[src/rtl/cacheline_adaptor.sv]
// Bridges a cache's full-line read/write port to a fixed-width burst memory, one line at a time.
// Optional line-transfer counters are enabled by defining CACHELINE_ADAPTOR_PERF_CNT_EN.
module cacheline_adaptor #(
  parameter int LINE_W  = 256,
  parameter int BURST_W = 64,
  parameter int ADDR_W  = 32
) (
  input  logic               clk,
  input  logic               rst_n,
  input  logic               read_i,
  input  logic               write_i,
  input  logic [ADDR_W-1:0]  address_i,
  input  logic [LINE_W-1:0]  line_i,
  output logic [LINE_W-1:0]  line_o,
  output logic               resp_o,
  output logic               read_o,
  output logic               write_o,
  output logic [ADDR_W-1:0]  address_o,
  output logic [BURST_W-1:0] burst_o,
  input  logic [BURST_W-1:0] burst_i,
`ifdef CACHELINE_ADAPTOR_PERF_CNT_EN
  output logic [31:0]        rd_lines_o,
  output logic [31:0]        wr_lines_o,
`endif
  input  logic               resp_i
);

  localparam int BEATS = LINE_W / BURST_W;
  localparam int CNT_W = (BEATS > 1) ? $clog2(BEATS) : 1;
  localparam int OFF_W = $clog2(LINE_W / 8);
  localparam logic [CNT_W-1:0]  LAST_BEAT  = CNT_W'(BEATS - 1);
  localparam logic [ADDR_W-1:0] ALIGN_MASK = {ADDR_W{1'b1}} << OFF_W;

  typedef enum logic [1:0] {
    IDLE  = 2'd0,
    READ  = 2'd1,
    WRITE = 2'd2,
    DONE  = 2'd3
  } state_e;

  state_e                        state;
  state_e                        state_next;
  logic [CNT_W-1:0]              cnt;
  logic [ADDR_W-1:0]             addr_q;
  logic [BEATS-1:0][BURST_W-1:0] wline_q;
  logic [BEATS-1:0][BURST_W-1:0] rline_q;
  logic                          last_beat;

  assign last_beat = resp_i && (cnt == LAST_BEAT);
  assign address_o = addr_q;
  assign line_o    = rline_q;

  // NOTE: every output and next-state term gets a default before the case so no path leaves one unassigned (no latches).
  always_comb begin
    state_next = state;
    read_o     = 1'b0;
    write_o    = 1'b0;
    resp_o     = 1'b0;
    burst_o    = '0;
    unique case (state)
      IDLE: begin
        if (write_i)     state_next = WRITE;
        else if (read_i) state_next = READ;
      end
      READ: begin
        read_o = 1'b1;
        if (last_beat) state_next = DONE;
      end
      WRITE: begin
        write_o = 1'b1;
        burst_o = wline_q[cnt];
        if (last_beat) state_next = DONE;
      end
      DONE: begin
        resp_o     = 1'b1;
        state_next = IDLE;
      end
      default: state_next = IDLE;
    endcase
  end

  // NOTE: sequential state uses non-blocking assignments so every register samples pre-edge values.
  always_ff @(posedge clk or negedge rst_n) begin
    if (!rst_n) state <= IDLE;
    else        state <= state_next;
  end

  // NOTE: the line buffers are reset because line_o must read zero after reset; this is not free, but it is required here.
  always_ff @(posedge clk or negedge rst_n) begin
    if (!rst_n) begin
      cnt     <= '0;
      addr_q  <= '0;
      wline_q <= '0;
      rline_q <= '0;
    end else begin
      unique case (state)
        IDLE: begin
          if (write_i || read_i) begin
            addr_q <= address_i & ALIGN_MASK;
            cnt    <= '0;
          end
          if (write_i) wline_q <= line_i;
        end
        READ: begin
          if (resp_i) begin
            rline_q[cnt] <= burst_i;
            cnt          <= last_beat ? '0 : cnt + CNT_W'(1);
          end
        end
        WRITE: begin
          if (resp_i) cnt <= last_beat ? '0 : cnt + CNT_W'(1);
        end
        default: ;
      endcase
    end
  end

`ifdef CACHELINE_ADAPTOR_PERF_CNT_EN
  // Counters step on the edge entering DONE, so the new value is visible in the resp_o cycle.
  always_ff @(posedge clk or negedge rst_n) begin
    if (!rst_n) begin
      rd_lines_o <= '0;
      wr_lines_o <= '0;
    end else begin
      if (state == READ && last_beat)  rd_lines_o <= rd_lines_o + 32'd1;
      if (state == WRITE && last_beat) wr_lines_o <= wr_lines_o + 32'd1;
    end
  end
`endif

endmodule

[config.mk]
export PLATFORM = asap7
export DESIGN_NAME = cacheline_adaptor
export DESIGN_NICKNAME = d
export VERILOG_FILES = /design/src/rtl/cacheline_adaptor.sv
export SDC_FILE = /design/constraint.sdc
export NUM_CORES = 1
export LEC_CHECK = 0
export BUFFER_PORTS_ARGS = -buffer_cell BUFx2_ASAP7_75t_R
export CAP_MARGIN = 20
export CELL_PAD_IN_SITES_DETAIL_PLACEMENT = 1
export CELL_PAD_IN_SITES_GLOBAL_PLACEMENT = 2
export CORE_ASPECT_RATIO = 0.6
export CORE_MARGIN = 1
export CORE_UTILIZATION = 39
export CORNER = BC
export DETAILED_ROUTE_END_ITERATION = 16
export PLACE_DENSITY = 0.92
export RECOVER_POWER = 100
export REMOVE_ABC_BUFFERS = 1
export SLEW_MARGIN = 20
export SYNTH_ARGS = -nofsm -noshare
export SYNTH_HDL_FRONTEND = slang
export SYNTH_SLANG_ARGS = --single-unit
export TNS_END_PERCENT = 5
[constraint.sdc]
# times in ps, capacitances in fF
create_clock -name clk -period 520 [get_ports clk]
set_clock_uncertainty 5 [all_clocks]
set_input_delay 52 -clock clk [delete_from_list [all_inputs] [get_ports clk]]
set_output_delay 52 -clock clk [all_outputs]
set_load 1 [all_outputs]
==> results of run 1 <==
## worst min-delay path by stage
stage / startpoint / end / slack [ps]
4_1_cts: burst_i[26] / line_o[218] / -3
5_1_grt: line_i[127] / wline_q[127] / -0.6
2_1_floorplan: rst_n / address_o[10] / 30
3_5_place_dp: line_o[226] / line_o[226] / 43
6_report: line_i[26] / wline_q[26] / 4
3_3_place_gp: line_o[241] / line_o[241] / 43
## area by class of cell
cell class	count	area (µm²)
timing repair buffer	1574	116
tie	548	24.0
sequential	543	206
tap	223	6.50
clock buffer	40	10.2
multi-input combinational	1424	140
fill	7028	450
inverter	418	18.3
clock inverter	9	1.02
## cell families (layout without fill, tap and decap cells)
logic type             count (synthesis)  in the layout
other                                  2            548
AND/OR/NAND/NOR                      684            684
AO/OA/AOI/OAI                        738            738
XOR/XNOR                               2              2
flip-flops                           543            543
buffers and inverters                670           2041
## through the flow
stage / std cells / total power [mW] / hold WS, ps / area, µm² / util, %
2_1_floorplan: 2933 / 6.10 / 30.1 / 388 / -
5_1_grt: 4779 / 8.80 / -0.595 / 522 / 53.7
3_5_place_dp: 3902 / 6.83 / 42.7 / 451 / 46.4
6_report: 4779 / 8.57 / 3.57 / 522 / 53.7
3_3_place_gp: 3902 / 6.79 / 42.7 / 451 / 46.4
4_1_cts: 4742 / 8.38 / -2.86 / 520 / 53.5
## where the power goes
group          total, mW  switching [mW]  internal (mW)
registers           2.93           0.459           2.47
logic               4.50            2.19           2.31
clock network       1.14           0.577          0.564
total               8.57            3.23           5.34
## layer usage
metal / wire (µm) / track usage (%)
M6: 2 / 0.0276
M4: 1770 / 4.66
M5: 861 / 4.90
M7: 0 / 0
M3: 6740 / 29.2
M2: 4360 / 30.3
## tightest hold or removal path, cell delays in order
cell and delay (ps):
BUFx2 11, BUFx2 12, BUFx2 12, AO21x1 15
## sequential cells by signal, summed over array words and instances, names as in the netlist
signal and cells:
line_o 256, address_o 27, state 2, cnt 2, wline_q 256
## cells in the final DEF, fill, tap and decap left out, types with 12 or more instances in the layout
master,Yosys,final
AND5x1,64,65
INVx1,416,416
AO21x1,332,332
OR4x1,65,65
TIEHIx1,1,543
BUFx3,38,12
AND2x2,29,29
BUFx16f,0,26
NAND2x1,130,129
OR5x1,129,128
BUFx2,192,1554
DFFASRHQNx1,543,543
AO21x2,18,18
NOR2x1,258,258
OA21x2,257,257
OA211x2,129,129
## what timing repair did
item / 4_1_cts / 5_1_grt
hold endpoints to repair: 499 / 36
hold buffers: 791 / 35
setup buffers: 0 / 0
==> impl_metrics.ini, run 1 <==
[placement]
port_buffers = 701
dp_slack_ps = 201
gp_congestion = 0.562
dp_hpwl_um = 7860

[floorplan]
core-area_um2 = 972
die-area_um2 = 1120
die_w_um = 42.5
die_h_um = 26.3
rows = 89
start_util_pct = 39.5
io_pins = 712

[timing]
relSlewSlack_pct = -22.5
setup_viol = 0
tightestPinTransition_ps = 392
hold_viol = 0
tns_ps = 0
finalCritPeriodShare_pct = 89.7
rsz0062_at_grt = false
drv_slew = 102
max_freq_mhz = 2140
finalCriticalPeriod_ps = 466
setup_slack_ps = 53.6

[critical_path]
crit_path_cell_trace = BUFx2, NAND2x1, OA211x2, OA21x2, BUFx2
worstPathMaxFanout = 69
critical_path_class = flip-flop to output port
cpLargestDelayFamily = flip-flops
worst-path-stages = 5
crit_end = burst_o[26]
cp_common_cell = BUFx2
worst-r2r-setup-slack_ps = 60
cp_slowest_stage_delay_ps = 87
crit_start = cnt[0]
cp.required_ps = 463
cp_slowest_cell = DFFASRHQNx1
worstReg2RegEnd = wline_q[6]
path_buf_inv = 2
rr_worst_depth = 6
end_kind = output port
rr_startpoint = state[0]
crit_arrival_ps = 409
critPathLaunchType = flip-flop

[logic_synthesis]
syn-cell-area_um2 = 384
yosysSeqAreaShare_pct = 53.6
synth_compound_area_share_pct = 18.9
synth.area.top_cells = DFFASRHQNx1 (54%), AO21x1 (7.6%), OA21x2 (6.8%)
synth_comb_area_leader = compound AO/OA/AOI/OAI gates
synth_common_cells = DFFASRHQNx1 (543), INVx1 (416), AO21x1 (332), NOR2x1 (258), OA21x2 (257)
synth_ff_type = DFFASRHQNx1
ys_types = 27
syn_inst = 2639
yosysTopAreaCellShare_pct = 53.6
synth_fa_ha_area_share_pct = 0
avgSynthCellArea_um2 = 0.146
yosys.area.top_type = DFFASRHQNx1
yosys.area_share.simple_pct = 17.4
synth-xor-area-share_pct = 0.0835
synth_most_common_cell = DFFASRHQNx1
async_flop_share_pct = 100
ys_warn_count = 1
synth_seq_cells = 543

[run_status]
outcome = finished, violations left
violations = capacitance limit, slew limit

[final_layout]
diodes = 0
drive_above_1_share_pct = 45.3
nNetsFinal = 4893
area_growth_pct = 35.8

[cts]
cts.path.max_buffers = 3
cts_tree = built
clk_pin_slew_ps = 18
cts.sinks = 543
cts_resized = 0
h-tree-depth = 1
clk_latency_ps = 77
cts_buffers = 27
root_buffer = BUFx8

[pwr]
leakage_nw = 247
vdd_drop_max_v = 0.00550
power_density_nw_per_um2 = 16400

[detailed_routing]
viasPerCell = 7.39
wl_per_cell_um = 2.87
first_iter_violations = 735
vias = 35300
drc = 0
detail-route-antenna-nets = 0
finalWirelength_um = 13700
firstDrtPassIters = 4

[global_route]
grt_overflow = 0
grt_max_degree = 161
grt_pass1_wl_um = 19900
grt_use_total_pct = 14.1
grt_pass1_vias = 32700

[flow_run]
maxCapViolCount = 1

[min_path]
worstHoldPathType = input port to flip-flop
hold_depth = 4
No activity file was read; power rests on OpenSTA's default activity.
==> run 2: changes to the inputs <==
--- a/config.mk
+++ b/config.mk
@@ -14,10 +14,10 @@
 export CORE_UTILIZATION = 39
 export CORNER = BC
 export DETAILED_ROUTE_END_ITERATION = 16
+export MAX_ROUTING_LAYER = M5
 export PLACE_DENSITY = 0.92
 export RECOVER_POWER = 100
 export REMOVE_ABC_BUFFERS = 1
-export SLEW_MARGIN = 20
 export SYNTH_ARGS = -nofsm -noshare
 export SYNTH_HDL_FRONTEND = slang
 export SYNTH_SLANG_ARGS = --single-unit
==> impl_metrics.ini, run 2 (synthesis gave the netlist of run 1 again) <==
[run_status]
outcome = finished, violations left
violations = capacitance limit, slew limit

[floorplan]
die_w_um = 42.5
io_pins = 712
die-area_um2 = 1120
start_util_pct = 39.5
die_h_um = 26.3
core-area_um2 = 972
rows = 89

[final_layout]
most-common-layout-cells = BUFx2 (1583), DFFASRHQNx1 (543), TIEHIx1 (543)
finish.instance_area_um2 = 523
diodes = 0
area_growth_pct = 36.2
nNetsFinal = 4918
instances_no_fill = 4806
layout_commonest_cell = BUFx2
multiInputGateArea_um2 = 140
drive_above_1_share_pct = 45.6
n_fill_cell = 7053
seq_area_um2 = 206

[cts]
clk_latency_ps = 79
cts.path.max_buffers = 3
cts_buffers = 28
root_buffer = BUFx8
cts_resized = 0
cts_tree = built
clk_pin_slew_ps = 21
h-tree-depth = 1
cts.sinks = 543

[placement]
place_area_um2 = 451
dp_cells = 3908
port_buffers = 701
dp_hpwl_um = 7880
gp_congestion = 0.629

[global_route]
grt_use_total_pct = 18.6
grt_pass1_vias = 32900
grt_pass1_wl_um = 20100
grt_overflow = 0
grt_max_degree = 161

[critical_path]
crit_arrival_ps = 529
critical_path_class = flip-flop to flip-flop
rr_startpoint = state[0]
critPathLaunchType = flip-flop
cp_slowest_cell = AND5x1
cp.required_ps = 576
cp_slowest_stage_delay_ps = 166
worstReg2RegEnd = line_o[186]
crit_end = line_o[186]
crit_start = state[0]
worst-r2r-setup-slack_ps = 48
crit_path_cell_trace = INVx1, AND5x1, OA21x2
rr_worst_depth = 3
worstPathMaxFanout = 64
end_kind = flip-flop

[pwr]
p_clk_share_pct = 13.8
net-switching-power_mw = 3.31
p_seq_share_pct = 33.8
power_density_nw_per_um2 = 16600
leakage_nw = 247
pwr-share-comb_pct = 52.4
switching_share_pct = 38.0
p_total_mw = 8.71
p_int_mw = 5.40
vdd_drop_max_v = 0.00449

[detailed_routing]
top_layer = M5
finalWirelength_um = 14600
viasPerCell = 7.53
drt-m2-wl_um = 4580
wl_m3_um = 7400
vias = 36200
wl_per_cell_um = 3.03
drc = 0
first_iter_violations = 849
detail-route-antenna-nets = 0
firstDrtPassIters = 5
m4_length_um = 1790

[timing]
drv_slew = 322
max_freq_mhz = 2120
hold_slack_ps = 1.66
hold_viol = 0
tightestPinTransition_ps = 535
setup_viol = 0
finalCriticalPeriod_ps = 472
rsz0062_at_grt = false
finalCritPeriodShare_pct = 90.8
relSlewSlack_pct = -67.3

[min_path]
worstHoldPathType = input port to flip-flop

[flow_run]
maxCapViolCount = 2
## run 2: cell count changes in the layout (fill, tap and decap cells not counted), sizes merged
cell	previous run	this run
BUF	1614	1641
## run 2: layout make-up
class / count / share of cell area (%)
clock inverters: 9 / 0.203
repair buffers: 1598 / 22.3
clock buffers: 43 / 2.11
multi-input cells: 1424 / 26.7
flip-flops and latches: 543 / 39.3
well taps: 223 / 1.24
tie cells: 548 / 4.58
inverters: 418 / 3.50
## run 2: critical path, delay by kind of cell (launching register included)
kind                   cells  cell delay [ps]
AOI/OAI and AO/OA          1               49
buffers and inverters      1               64
DFF                        1               70
and+or+nand+nor            1              166
## run 2: how the worst min path moves through the flow
stage / startpoint / endpoint / slack (ps) / depth (start not counted)
floorplan: rst_n / address_o[10] / 30 / 0
global placement: line_o[192] / line_o[192] / 43 / 2
detailed placement: address_o[24] / address_o[24] / 42 / 2
CTS: burst_i[41] / line_o[233] / -6 / 3
global route: line_i[31] / wline_q[31] / -0.8 / 4
finish: line_i[31] / wline_q[31] / 2 / 4
## run 2: stage by stage
stage	utilization [%]	TNS, ps	worst slack [ps]
finish	53.8	0	47.7
global placement	46.4	0	184
CTS	53.6	0	97.6
floorplan	-	-523791	-1209
detailed placement	46.4	0	183
global route	53.8	0	37.9
## run 2: per-layer routing
layer / up-vias / track usage [%]
M4: 679 / 4.47
M5: 0 / 4.48
M2: 20000 / 31.0
M3: 3315 / 30.0
M7: - / -
M1: 12200 / -
M6: 0 / -
## run 2: what timing repair did
item,4_1_cts,5_1_grt
hold endpoints to repair,462,59
setup buffers,0,0
hold buffers,793,52
## run 2: power groups by stage
stage	clock (mW)	combinational (mW)	sequential (mW)
2_1_floorplan	0	3.11	2.98
3_3_place_gp	0	3.88	2.92
3_5_place_dp	0	3.91	2.93
4_1_cts	1.20	4.37	2.90
5_1_grt	1.25	4.71	2.97
6_report	1.21	4.56	2.94
==> run 3: changes to the inputs <==
--- a/config.mk
+++ b/config.mk
@@ -17,7 +17,6 @@
 export MAX_ROUTING_LAYER = M5
 export PLACE_DENSITY = 0.92
 export RECOVER_POWER = 100
-export REMOVE_ABC_BUFFERS = 1
 export SYNTH_ARGS = -nofsm -noshare
 export SYNTH_HDL_FRONTEND = slang
 export SYNTH_SLANG_ARGS = --single-unit
==> impl_metrics.ini, run 3 (synthesis gave the netlist of run 1 again) <==
[cts]
cts_tree = built
clk_pin_slew_ps = 19
cts.sinks = 543
root_buffer = BUFx8
clk_latency_ps = 78
cts_buffers = 27
h-tree-depth = 1
cts.path.max_buffers = 3

[min_path]
worstHoldPathType = input port to flip-flop

[placement]
port_buffers = 701
dp_hpwl_um = 8510
place_area_um2 = 451
gp_congestion = 0.638
dp_slack_ps = 170

[timing]
hold_slack_ps = 4.08
max_freq_mhz = 2080
finalCriticalPeriod_ps = 480
finalCritPeriodShare_pct = 92.4
setup_slack_ps = 39.7
tns_ps = 0
tightestPinTransition_ps = 466
rsz0062_at_grt = false
drv_slew = 238
setup_viol = 0
relSlewSlack_pct = -45.7
hold_viol = 0

[global_route]
grt_overflow = 0
grt_use_total_pct = 18.6
grt_pass1_vias = 32000
grt_max_degree = 104
grt_pass1_wl_um = 20000

[final_layout]
finish.instance_area_um2 = 516
nNetsFinal = 4833
diodes = 0
layout_commonest_cell = BUFx2
most-common-layout-cells = BUFx2 (1494), DFFASRHQNx1 (543), TIEHIx1 (543)
area_growth_pct = 34.4
drive_above_1_share_pct = 44.5

[critical_path]
worst-r2r-setup-slack_ps = 40
cp.required_ps = 585
crit_start = state[0]
critical_path_class = flip-flop to flip-flop
crit_end = line_o[248]
crit_arrival_ps = 545
rr_startpoint = state[0]
rr_worst_depth = 4
end_kind = flip-flop
worstReg2RegEnd = line_o[248]
worstPathMaxFanout = 98
critPathLaunchType = flip-flop

[flow_run]
maxCapViolCount = 1

[detailed_routing]
vias = 34600
wl_per_cell_um = 2.93
viasPerCell = 7.33
firstDrtPassIters = 4
finalWirelength_um = 13800
first_iter_violations = 1019
drc = 0
m4_length_um = 1590
detail-route-antenna-nets = 0
wl_m3_um = 6810
drt-m2-wl_um = 4510

[floorplan]
rows = 89
die-area_um2 = 1120
core-area_um2 = 972
start_util_pct = 39.5
die_h_um = 26.3
io_pins = 712
die_w_um = 42.5

[pwr]
leakage_nw = 243
power_density_nw_per_um2 = 16400
vdd_drop_max_v = 0.00524

[run_status]
violations = capacitance limit, slew limit
outcome = finished, violations left
## run 3: cell types whose count changed in the layout (fill, tap and decap cells not counted), sizes merged
cell     delta
BUF        -89
CKINVDC     -1
INV         -1
## run 3: how the worst min path moves through the flow
stage | start | endpoint | cells after the start | slack, ps
floorplan | rst_n | address_o[10] | 0 | 30
global placement | address_o[23] | address_o[23] | 2 | 43
detailed placement | line_o[221] | line_o[221] | 2 | 43
CTS | line_i[134] | wline_q[134] | 4 | 0.003
global route | line_i[197] | wline_q[197] | 4 | 0.3
finish | burst_i[60] | line_o[252] | 3 | 4
## run 3: stage by stage
stage                     instances  total power, mW  utilization [%]
after floorplan                3185             5.81                -
after global routing           4715             8.71             53.1
final                          4715             8.46             53.1
after detailed placement       3905             6.85             46.5
after CTS                      4713             8.33             53.3
after global placement         3905             6.82             46.5
## run 3: power breakdown
group | internal [mW] | switching [mW] | leakage (nW)
clock network | 0.541 | 0.563 | 10.2
registers | 2.47 | 0.447 | 60.0
logic | 2.28 | 2.16 | 173
total | 5.29 | 3.17 | 243
## run 3: area by class of cell
cell class | count | area (µm²)
fillers | 7036 | 456
flip-flops and latches | 543 | 206
multi-input cells | 1424 | 140
repair buffers | 1514 | 112
tie cells | 548 | 24.0
inverters | 418 | 18.3
clock buffers | 38 | 9.87
well taps | 223 | 6.50
clock inverters | 7 | 0.612
## run 3: worst max-delay path, stage by stage, from the launching register on
cell and delay, ps:
DFFASRHQNx1 102, BUFx2 69, OR5x1 63, BUFx2 62, AO21x2 44
## run 3: timing repair
item	4_1_cts	5_1_grt
gates resized for setup	0	0
setup endpoints to repair	0	0
setup buffers	0	0
hold buffers	763	2
endpoints found under the hold margin	419	2
## run 3: layer usage
layer  track usage [%]  part of all wire (%)
M5                5.03                   6.4
M7                   -                     0
M4                4.31                    12
M2                30.9                    33
M3                29.8                    49
M6                   -                     0
